File: config.mk
export PLATFORM = ihp-sg13g2
export DESIGN_NAME = reg_counter_bank
export DESIGN_NICKNAME = d
export VERILOG_FILES = /design/src/rtl/reg_counter_bank.sv
export SDC_FILE = /design/constraint.sdc
export NUM_CORES = 1
export LEC_CHECK = 0
export ABC_CLOCK_PERIOD_IN_PS = 9550
export BUFFER_PORTS_ARGS = -buffer_cell sg13g2_buf_2
export CORE_MARGIN = 22
export CORE_UTILIZATION = 30
export CTS_CLUSTER_DIAMETER = 200
export CTS_CLUSTER_SIZE = 5
export DETAILED_ROUTE_END_ITERATION = 16
export PLACE_DENSITY_LB_ADDON = 0.12
export SLEW_MARGIN = 25
export SYNTH_ARGS = -nofsm -noshare
export SYNTH_HDL_FRONTEND = slang
export SYNTH_SLANG_ARGS = --single-unit
File: constraint.sdc
create_clock -name clk -period 9.55 [get_ports clk]
set_input_delay 1.4325 -clock clk [delete_from_list [all_inputs] [get_ports clk]]
set_output_delay 1.4325 -clock clk [all_outputs]
set_load 0.005 [all_outputs]
File: src/rtl/reg_counter_bank.sv
// Bank of independent programmable up/down counters behind a simple
// wr_en/rd_en/addr register bus, one sticky terminal-count interrupt per channel.

module reg_counter_ch #(
    parameter int CNT_W = 32
) (
    input  logic             clk,
    input  logic             rst,
    input  logic             wr_ctrl,
    input  logic             wr_period,
    input  logic             wr_cnt,
    input  logic             wr_clr,
    input  logic [3:0]       ctrl_d,
    input  logic [CNT_W-1:0] val_d,
    output logic [3:0]       ctrl,
    output logic [CNT_W-1:0] period,
    output logic [CNT_W-1:0] cnt,
    output logic             tc
);

    logic             en;
    logic             down;
    logic             oneshot;
    logic             terminal;
    logic [CNT_W-1:0] cnt_nxt;

    assign en      = ctrl[0];
    assign down    = ctrl[1];
    assign oneshot = ctrl[2];

    assign terminal = en & (down ? (cnt == '0) : (cnt == period));

    // A terminal one-shot parks on its terminal value; periodic mode reloads.
    always_comb begin
        cnt_nxt = cnt;
        if (terminal) begin
            if (!oneshot) begin
                cnt_nxt = down ? period : '0;
            end
        end else if (en) begin
            cnt_nxt = down ? (cnt - CNT_W'(1)) : (cnt + CNT_W'(1));
        end
    end

    always_ff @(posedge clk or posedge rst) begin
        if (rst) begin
            ctrl <= '0;
        end else if (wr_ctrl) begin
            ctrl <= ctrl_d;
        end else if (terminal && oneshot) begin
            ctrl[0] <= 1'b0;
        end
    end

    always_ff @(posedge clk or posedge rst) begin
        if (rst) begin
            period <= '1;
        end else if (wr_period) begin
            period <= val_d;
        end
    end

    always_ff @(posedge clk or posedge rst) begin
        if (rst) begin
            cnt <= '0;
        end else if (wr_cnt) begin
            cnt <= val_d;
        end else begin
            cnt <= cnt_nxt;
        end
    end

    // Setting TC wins over a simultaneous write-1-to-clear.
    always_ff @(posedge clk or posedge rst) begin
        if (rst) begin
            tc <= 1'b0;
        end else if (terminal) begin
            tc <= 1'b1;
        end else if (wr_clr) begin
            tc <= 1'b0;
        end
    end

endmodule

module reg_counter_bank #(
    parameter int NUM_CH = 2,
    parameter int CNT_W  = 32,
    parameter int ADDR_W = 10
) (
    input  logic              clk,
    input  logic              rst,
    input  logic              wr_en,
    input  logic              rd_en,
    input  logic [ADDR_W-1:0] addr,
    input  logic [31:0]       wdata,
    output logic [31:0]       rdata,
    output logic [NUM_CH-1:0] irq
);

    localparam int CH_W = ADDR_W - 4;

    logic [CH_W-1:0]                ch;
    logic                           acc_ok;
    logic                           wr_mode;
    logic                           rd_mode;
    logic                           sel_ctrl;
    logic                           sel_period;
    logic                           sel_cnt;
    logic                           sel_status;

    logic [NUM_CH-1:0][3:0]         ctrl_q;
    logic [NUM_CH-1:0][CNT_W-1:0]   period_q;
    logic [NUM_CH-1:0][CNT_W-1:0]   cnt_q;
    logic [NUM_CH-1:0]              tc_q;

    assign ch      = addr[ADDR_W-1:4];
    assign acc_ok  = (addr[1:0] == 2'b00) && (32'(ch) < NUM_CH);
    assign wr_mode = wr_en & ~rd_en;
    assign rd_mode = rd_en & ~wr_en;

    assign sel_ctrl   = (addr[3:2] == 2'd0);
    assign sel_period = (addr[3:2] == 2'd1);
    assign sel_cnt    = (addr[3:2] == 2'd2);
    assign sel_status = (addr[3:2] == 2'd3);

    for (genvar c = 0; c < NUM_CH; c++) begin : g_ch
        logic hit;

        assign hit = wr_mode & acc_ok & (ch == CH_W'(c));

        reg_counter_ch #(
            .CNT_W (CNT_W)
        ) u_ch (
            .clk       (clk),
            .rst       (rst),
            .wr_ctrl   (hit & sel_ctrl),
            .wr_period (hit & sel_period),
            .wr_cnt    (hit & sel_cnt),
            .wr_clr    (hit & sel_status & wdata[0]),
            .ctrl_d    (wdata[3:0]),
            .val_d     (wdata[CNT_W-1:0]),
            .ctrl      (ctrl_q[c]),
            .period    (period_q[c]),
            .cnt       (cnt_q[c]),
            .tc        (tc_q[c])
        );

        assign irq[c] = tc_q[c] & ctrl_q[c][3];
    end

    // Read mux: zero unless a clean, in-range read is presented.
    always_comb begin
        rdata = '0;
        if (rd_mode && acc_ok) begin
            for (int c = 0; c < NUM_CH; c++) begin
                if (ch == CH_W'(c)) begin
                    unique case (1'b1)
                        sel_ctrl:   rdata = {28'd0, ctrl_q[c]};
                        sel_period: rdata = 32'(period_q[c]);
                        sel_cnt:    rdata = 32'(cnt_q[c]);
                        sel_status: rdata = {31'd0, tc_q[c]};
                        default:    rdata = '0;
                    endcase
                end
            end
        end
    end

endmodule

==> results of run 1 <==
## report_power, final
group / switching, mW / internal (mW)
combinational: 0.359 / 0.225
sequential: 0.101 / 0.888
clock: 0.268 / 0.745
total: 0.728 / 1.86
## Yosys cell counts (all sizes together) (48+ instances only)
library cell	n
o21ai	174
dfrbpq	138
a22oi	72
nor4	60
xnor2	65
inv	107
nand2	164
buf	256
a221oi	77
nand4	51
nor3	78
nor2b	48
nor2	118
a21oi	138
## area by class of cell
| cell class | count | area share (%) |
|---|---|---|
| inverters | 107 | 2.31 |
| clock buffers | 49 | 8.70 |
| flip-flops and latches | 138 | 26.5 |
| repair buffers | 291 | 8.83 |
| clock inverters | 10 | 0.213 |
| multi-input cells | 1306 | 53.5 |
## cells by family after synthesis
group / synth area share (%)
simple gates: 27.3
buf+inv: 15.6
compound gates: 20.7
flops: 27.9
mux: 2.59
xor+xnor: 5.88
## stage by stage
stage	cell area [sq um]	utilization (%)	std cells
after CTS	25500	32.2	1901
after global routing	25500	32.2	1901
after detailed placement	23300	29.3	1842
after floorplan	24200	-	1807
after global placement	23300	29.3	1842
final	25500	32.2	1901
## metal layers
metal   vias to the layer above  routed length, um  GRT usage [%]
Metal5                        -                 17              0
Metal4                        2               2610         0.0833
Metal3                      414              33400           14.3
Metal2                     6737              39700           22.8
Metal1                     6609                  -              -
## worst max-delay path, delay by kind of cell
kind	cells	cell delay (ns)
buffers and inverters	9	1.44
AND/OR/NAND/NOR	2	0.33
AO/OA/AOI/OAI	2	0.22
## registers in the layout (all words and copies together) (netlist names)
| signal | flops |
|---|---|
| g_ch.u_ch.ctrl | 8 |
| g_ch.u_ch.period | 64 |
| g_ch.u_ch.tc | 2 |
| g_ch.u_ch.cnt | 64 |
## final timing paths
kind                                              start                 endpoint  slack [ns]  depth (start not counted)
min in group asynchronous                           rst  g_ch[0].u_ch.period[20]        1.48                          2
worst min-delay path            g_ch[1].u_ch.period[30]  g_ch[1].u_ch.period[30]        0.30                          2
worst min register to register  g_ch[1].u_ch.period[30]  g_ch[1].u_ch.period[30]        0.30                          2
worst max register to register      g_ch[0].u_ch.cnt[1]     g_ch[0].u_ch.cnt[19]        7.01                         12
max in group asynchronous                           rst     g_ch[0].u_ch.cnt[10]        6.97                          6
worst max-delay path                            addr[2]                rdata[26]        4.68                         13
==> impl_metrics.json, run 1 <==
{
  "run_status": "finished with violations",
  "violations": "max-fanout violations",
  "vias": 13800,
  "hold_class": "flop to flop",
  "cts.repair.resized": 0,
  "ys.flop_type": "dfrbpq_1",
  "multi_input_area_sq_mm": 0.0137,
  "area_delta_synth_final_pct": 5.52,
  "nWellTaps": 0,
  "cts_tree": "done",
  "grt_pass1_wl_um": 109000,
  "setup_viol": 0,
  "syn_nets": 1853,
  "ys_seq_elements": 138,
  "worst_setup_hold_path_clk_slew_ns": 0.02,
  "ios": 80,
  "vdd_drop_max_mv": 2.39,
  "synth_area_leaders": "dfrbpq_1 28%, o21ai_1 6.5%, a21oi_1 5.0%",
  "die_width_um": 328,
  "critPathKind": "input pin to output port",
  "cts_buffers": 49,
  "avgRoutedWirePerCell_um": 39.8,
  "crit_required_ns": 8.12,
  "core-area_sq_mm": 0.0794,
  "insertedDiodeCount": 0,
  "place_ws_ns": 4.70,
  "synthCells": 1807,
  "regArea_sq_mm": 0.00676,
  "drc_errors": 0,
  "drv_fanout": 1,
  "crit_fanout": 8,
  "ys_seq_area_share_pct": 27.9,
  "endpoint_kind": "output port",
  "worst_path_largest_cell_delay_ns": 0.21,
  "grt_max_degree": 17,
  "power.leakage_nw": 3460,
  "wl_um": 75700,
  "first_global_vias": 13500,
  "maxCapViolCount": 0,
  "finClkSkew_ns": 0.00582,
  "layout_setup_ws_ns": 4.68,
  "dieArea_sq_mm": 0.108,
  "arrival_ns": 3.43,
  "final-hold-violation-count": 0,
  "start_kind": "input pin",
  "gp_congestion": 0.488,
  "io_buffer_count": 79,
  "start_util_pct": 30.5,
  "fill_cells": 5441,
  "ant_nets": 0,
  "fin_crit_sh_pct": 51.0,
  "clock-sinks": 138,
  "num_rows": 74,
  "cts_buffer_depth": 3,
  "first_pass_iters": 5,
  "grt_setup_unrepaired": "no",
  "worstMarginPinSlew_ns": 0.704,
  "synth.cell_area_sq_mm": 0.0242,
  "finalPower_mw": 2.59,
  "viasPerCell": 7.24,
  "die_y_um": 328,
  "fmax_ghz": 0.205,
  "powerDensity_mw_per_mm2": 101,
  "cp_common_cell": "buf_1",
  "tns_ns": 0,
  "layout_min_cycle_time_ns": 4.87,
  "grt_remaining_overflow": 0,
  "yosysTopAreaCellShare_pct": 27.9,
  "layout_commonest_cell": "buf_1",
  "hold_ws_ns": 0.302,
  "drive_gt1_share_pct": 9.57,
  "grt.total_usage_pct": 9.07,
  "htree_levels": 5,
  "yosys.area.top_type": "dfrbpq_1",
  "post-cts-setup-buffers": 0,
  "postCtsHoldBufs": 0,
  "clock_latency_ns": 0.30,
  "cp_cell_sequence": "buf_2, inv_1, nor2_1, buf_1, buf_1, buf_1, buf_1, buf_1, buf_1, a22oi_1, a21oi_1, nor2b_1, buf_2",
  "antenna_found_initial": 0,
  "nets": 1939,
  "max_slew_margin_pct": 71.9,
  "cpMaxStageDelayCell": "nor2_1",
  "layout.cells.most_common_list": "212 x buf_1, 174 x o21ai_1, 159 x nand2_1",
  "dpl.hpwl_um": 62200,
  "drt_iter0_markers": 925,
  "drv_slew": 0,
  "syn_avg_cell_area_sq_um": 13.4,
  "ys_warn_count": 1,
  "root_buffer": "buf_16",
  "ys_types": 42
}
Power figures use the tool's default switching activity.
==> run 2, diff against run 1 <==
--- a/config.mk
+++ b/config.mk
@@ -5,7 +5,7 @@
 export SDC_FILE = /design/constraint.sdc
 export NUM_CORES = 1
 export LEC_CHECK = 0
-export ABC_CLOCK_PERIOD_IN_PS = 9550
+export ABC_CLOCK_PERIOD_IN_PS = 4710
 export BUFFER_PORTS_ARGS = -buffer_cell sg13g2_buf_2
 export CORE_MARGIN = 22
 export CORE_UTILIZATION = 30
==> constraint.sdc (replaced) <==
create_clock -name clk -period 4.71 [get_ports clk]
set_input_delay 0.7065 -clock clk [delete_from_list [all_inputs] [get_ports clk]]
set_output_delay 0.7065 -clock clk [all_outputs]
set_load 0.005 [all_outputs]
==> run 2 against run 1 <==
  * The flow still finishes with violations (max-fanout violations)
  * Via count rose by 1.5%
  * Worst setup slack worse by 3.1 ns
  * Critical endpoint is now rdata[29]
  * Sequential cell count unchanged
  * Utilization about the same
  * Design area about the same
  * Largest cell class unchanged
  * Die area unchanged
  * Critical path depth fell by 2
  * Count of clock-buffer cells in the layout stayed put
  * Global-route usage grew 0.072 points
  * Non-clock buffer count is 2 higher
  * Worst hold slack improved by 0.0032 ns
==> impl_metrics.json, run 2 (synthesis results as in run 1) <==
{
  "path_delay_family": "buffers and inverters",
  "layout_commonest_cell": "buf_1",
  "violations": "max-fanout violations",
  "die_y_um": 328,
  "reg_top3": "g_ch.u_ch.cnt x64, g_ch.u_ch.period x64, g_ch.u_ch.ctrl x8",
  "cts_buffer_depth": 3,
  "clock-sinks": 138,
  "gp_congestion": 0.484,
  "worstReg2RegStart": "g_ch[0].u_ch.cnt[3]",
  "worst_setup_hold_path_clk_slew_ns": 0.02,
  "crit_fanout": 8,
  "drv_fanout": 1,
  "post-cts-setup-buffers": 0,
  "crit_required_ns": 4.00,
  "arrival_ns": 2.41,
  "place_ws_ns": 1.62,
  "core-area_sq_mm": 0.0794,
  "fmax_ghz": 0.321,
  "run_status": "finished with violations",
  "drt_iter0_markers": 925,
  "drive_gt1_share_pct": 9.56,
  "first_global_vias": 13900,
  "viasPerCell": 7.34,
  "io_buffer_count": 79,
  "critPathKind": "input pin to output port",
  "maxCapViolCount": 0,
  "power.leakage_nw": 3460,
  "num_rows": 74,
  "grt_max_degree": 17,
  "stdcell_area_sq_mm": 0.0256,
  "drv_slew": 0,
  "grt_remaining_overflow": 0,
  "hold_class": "flop to flop",
  "powerDensity_mw_per_mm2": 206,
  "grt_pass1_wl_um": 110000,
  "ant_nets": 0,
  "start_kind": "input pin",
  "cp-startpoint": "addr[2]",
  "htree_levels": 5,
  "hold_ws_ns": 0.305,
  "nets": 1941,
  "insertedDiodeCount": 0,
  "layout_min_cycle_time_ns": 3.12,
  "antenna_found_initial": 0,
  "root_buffer": "buf_16",
  "dpl-instance-area_sq_mm": 0.0233,
  "area_delta_synth_final_pct": 5.58,
  "cts.repair.resized": 0,
  "nWellTaps": 0,
  "first_pass_iters": 5,
  "postCtsHoldBufs": 0,
  "grt.total_usage_pct": 9.14,
  "worst_path_largest_cell_delay_ns": 0.26,
  "endpoint_kind": "output port",
  "finClkSkew_ns": 0.00633,
  "max_slew_margin_pct": 73.6,
  "cts_buffers": 49,
  "cpMaxStageDelayCell": "nor2_1",
  "cp_common_cell": "buf_1",
  "tns_ns": 0,
  "die_width_um": 328,
  "setup_viol": 0,
  "vias": 14000,
  "grt_setup_unrepaired": "no",
  "utilization_pct": 32.2,
  "wl_um": 76100,
  "vdd_drop_max_mv": 3.39,
  "ios": 80,
  "cp_num_buf_inv": 7,
  "cts_tree": "done",
  "hp-start": "g_ch[1].u_ch.period[28]",
  "layout.cells.most_common_list": "214 x buf_1, 174 x o21ai_1, 159 x nand2_1",
  "fin_crit_sh_pct": 66.1,
  "layout_setup_ws_ns": 1.59,
  "cp_cell_sequence": "buf_2, inv_1, nor2_1, buf_1, buf_1, buf_1, buf_1, a221oi_1, a21oi_1, nor2b_1, buf_2",
  "start_util_pct": 30.5,
  "dpl.hpwl_um": 62500,
  "final-hold-violation-count": 0,
  "clock_latency_ns": 0.30,
  "drc_errors": 0,
  "dieArea_sq_mm": 0.108,
  "worstMarginPinSlew_ns": 0.663,
  "avgRoutedWirePerCell_um": 40.0
}
[run 2: cell types whose count changed in the layout (fill, tap and decap cells not counted)]
cell   change
buf_1      +2
[run 2: power breakdown]
group          internal [mW]  switching [mW]  total (mW)
sequential              1.80           0.208        2.01
clock                   1.51           0.548        2.06
combinational          0.453           0.740        1.19
total                   3.76            1.50        5.26
[run 2: through the flow]
step                      cells  power, mW
after floorplan            1807       3.07
after global placement     1844       3.20
after detailed placement   1844       3.19
after CTS                  1903       5.26
after global routing       1903       5.47
final                      1903       5.26
[run 2: worst paths after layout]
path                                      endpoint  slack (ns)  depth (start not counted)
max in group asynchronous      g_ch[0].u_ch.cnt[9]        2.83                          6
min in group asynchronous  g_ch[1].u_ch.period[15]        0.82                          2
max reg2reg                    g_ch[0].u_ch.cnt[5]        2.19                         12
min                        g_ch[1].u_ch.period[28]        0.31                          2
max                                      rdata[29]        1.59                         11
min reg2reg                g_ch[1].u_ch.period[28]        0.31                          2
[run 2: area by class of cell]
class / count / area (sq um)
Fill cell: 5457 / 53800
Multi-Input combinational cell: 1306 / 13700
Sequential cell: 138 / 6760
Timing Repair Buffer: 293 / 2270
Clock buffer: 49 / 2220
Inverter: 107 / 590
Clock inverter: 10 / 54.4
[run 2: tightest hold or removal path, cell delays in order, from the launching register on]
cell and delay (ns):
dfrbpq_1 0.19, nand2_1 0.04, o21ai_1 0.04
[run 2: metal layers]
| metal | up-vias | GRT usage, % | wire, um |
|---|---|---|---|
| Metal1 | 6619 | - | - |
| Metal2 | 6816 | 22.7 | 39000 |
| Metal3 | 509 | 14.5 | 33700 |
| Metal4 | 18 | 0.202 | 3360 |
| Metal5 | - | 0 | 76 |
==> run 3, diff against run 2 <==
--- a/config.mk
+++ b/config.mk
@@ -5,7 +5,7 @@
 export SDC_FILE = /design/constraint.sdc
 export NUM_CORES = 1
 export LEC_CHECK = 0
-export ABC_CLOCK_PERIOD_IN_PS = 4710
+export ABC_CLOCK_PERIOD_IN_PS = 3200
 export BUFFER_PORTS_ARGS = -buffer_cell sg13g2_buf_2
 export CORE_MARGIN = 22
 export CORE_UTILIZATION = 30
==> constraint.sdc (replaced) <==
create_clock -name clk -period 3.2 [get_ports clk]
set_input_delay 0.48 -clock clk [delete_from_list [all_inputs] [get_ports clk]]
set_output_delay 0.48 -clock clk [all_outputs]
set_load 0.005 [all_outputs]
==> run 3 against run 2 <==
  * First-iteration DRC count is 11% lower
  * Clock skew rose by 0.031 ns
  * Wire length is 1.3% lower
  * Die area stayed put
  * The run still ends with max-fanout violations unresolved
  * Design area rose by 0.55%
  * Global-route usage fell by 0.13 points
  * Combinational power up 45%
  * Utilization increased by 0.18 points
  * Critical endpoint is now rdata[6]
==> impl_metrics.json, run 3 (synthesis results as in run 1) <==
{
  "hold_ws_ns": 0.303,
  "layout_commonest_cell": "buf_1",
  "dpl-instance-area_sq_mm": 0.0234,
  "stdcell_area_sq_mm": 0.0257,
  "reg_top3": "g_ch.u_ch.cnt x64, g_ch.u_ch.period x64, g_ch.u_ch.ctrl x8",
  "finClkSkew_ns": 0.0378,
  "postCtsHoldBufs": 0,
  "p_clk_share_pct": 39.4,
  "grt_setup_unrepaired": "no",
  "grt_remaining_overflow": 0,
  "die_width_um": 328,
  "place_ws_ns": 0.723,
  "cp_common_cell": "buf_1",
  "fill_cells": 5450,
  "viasPerCell": 7.12,
  "drv_fanout": 1,
  "antenna_found_initial": 0,
  "htree_levels": 5,
  "crit_fanout": 8,
  "crit_required_ns": 2.72,
  "drv_slew": 0,
  "ant_nets": 0,
  "violations": "max-fanout violations",
  "dieArea_sq_mm": 0.108,
  "arrival_ns": 1.97,
  "netSwitchingFraction_pct": 28.3,
  "gp_congestion": 0.474,
  "start_kind": "input pin",
  "layout_min_cycle_time_ns": 2.45,
  "die_y_um": 328,
  "root_buffer": "buf_16",
  "worstMarginPinSlew_ns": 0.674,
  "vdd_drop_max_mv": 5.17,
  "endpoint_kind": "output port",
  "ios": 80,
  "grt_max_degree": 17,
  "post-cts-setup-buffers": 0,
  "first_global_vias": 13700,
  "fmax_ghz": 0.409,
  "run_status": "finished with violations",
  "clock_latency_ns": 0.32,
  "dp.cells": 1853,
  "cts_tree": "done",
  "area_delta_synth_final_pct": 6.16,
  "drive_gt1_share_pct": 10.7,
  "avgRoutedWirePerCell_um": 39.3,
  "final_cells": 1912,
  "cp_cell_sequence": "buf_2, or4_1, nor4_1, nand3b_1, buf_1, buf_1, buf_1, nor2b_1, buf_2",
  "power.leakage_nw": 3450,
  "final-hold-violation-count": 0,
  "p_int_mw": 5.54,
  "nWellTaps": 0,
  "cts.repair.resized": 0,
  "core-area_sq_mm": 0.0794,
  "wl_metal4_um": 3070,
  "p_sw_mw": 2.19,
  "start_util_pct": 30.5,
  "setup_viol": 0,
  "wl_um": 75100,
  "io_buffer_count": 79,
  "num_rows": 74,
  "vias": 13600,
  "path_delay_family": "simple AND/OR/NAND/NOR gates",
  "first_pass_iters": 4,
  "clock-sinks": 138,
  "fin_crit_sh_pct": 76.4,
  "seqPwrFrac_pct": 38.4,
  "max_slew_margin_pct": 73.1,
  "grt_pass1_wl_um": 108000,
  "powerDensity_mw_per_mm2": 301,
  "cpMaxStageDelayCell": "nand3b_1",
  "nets": 1950,
  "critPathKind": "input pin to output port",
  "dpl.hpwl_um": 61900,
  "hold_class": "flop to flop",
  "drt_iter0_markers": 820,
  "insertedDiodeCount": 0,
  "worst_path_largest_cell_delay_ns": 0.35,
  "layout_setup_ws_ns": 0.754,
  "wl_metal2_um": 38300,
  "cp_num_buf_inv": 5,
  "tns_ns": 0,
  "power_frac_comb_pct": 22.3,
  "drc_errors": 0,
  "cts_buffers": 49,
  "maxCapViolCount": 0,
  "grt.total_usage_pct": 9.01,
  "cts_buffer_depth": 3,
  "worst_setup_hold_path_clk_slew_ns": 0.02,
  "layout.cells.most_common_list": "200 x buf_1, 174 x o21ai_1, 159 x nand2_1",
  "metal3_length_um": 33700
}
-- run 3: changes by cell type in the layout (fill, tap and decap cells not counted), sizes merged --
cell	change
buf	+9
-- run 3: worst paths after layout --
kind	startpoint	end	slack (ns)	cells after the start
setup / recovery	addr[6]	rdata[6]	0.75	9
hold / removal	g_ch[0].u_ch.period[7]	g_ch[0].u_ch.period[7]	0.30	2
setup reg to reg	g_ch[0].u_ch.cnt[17]	g_ch[0].u_ch.cnt[17]	0.80	11
hold reg to reg	g_ch[0].u_ch.period[7]	g_ch[0].u_ch.period[7]	0.30	2
max in group asynchronous	rst	g_ch[0].u_ch.period[5]	1.79	5
min in group asynchronous	rst	g_ch[1].u_ch.cnt[27]	0.62	2
-- run 3: worst register-to-register path: stages, from the launching register on --
cell      delay (ns)
dfrbpq_1        0.19
buf_1           0.21
xor2_1          0.22
nand4_1         0.13
or4_1           0.24
or3_1           0.25
nand2_1         0.19
nand2_1         0.25
buf_1           0.22
nor3_1          0.12
a21oi_1         0.06
a221oi_1        0.16
-- run 3: routing by layer --
| metal | vias to the layer above | global-route usage (%) | share of wire [%] |
|---|---|---|---|
| Metal1 | 6635 | - | - |
| Metal2 | 6592 | 22.0 | 51 |
| Metal3 | 384 | 14.5 | 45 |
| Metal4 | 0 | 0.337 | 4.1 |
| Metal5 | - | 0 | 0 |
-- run 3: area by class of cell --
class | instances | area, sq um | area share, %
clock buffer | 49 | 2220 | 8.65
multi-input combinational | 1306 | 13700 | 53.1
inverter | 107 | 590 | 2.30
timing repair buffer | 302 | 2410 | 9.38
sequential | 138 | 6760 | 26.3
clock inverter | 10 | 54.4 | 0.212
-- run 3: stage by stage --
step | util (%) | total power, mW
6_report | 32.4 | 7.74
5_1_grt | 32.4 | 8.04
4_1_cts | 32.4 | 7.72
3_5_place_dp | 29.5 | 4.68
3_3_place_gp | 29.5 | 4.69
2_1_floorplan | - | 4.51
-- run 3: power by group through the flow --
stage	combinational, mW	clock [mW]	sequential, mW
after detailed placement	1.70	0	2.98
after floorplan	1.76	0	2.75
after global routing	1.89	3.15	3.01
after CTS	1.71	3.04	2.97
final	1.72	3.05	2.97
after global placement	1.70	0	2.98
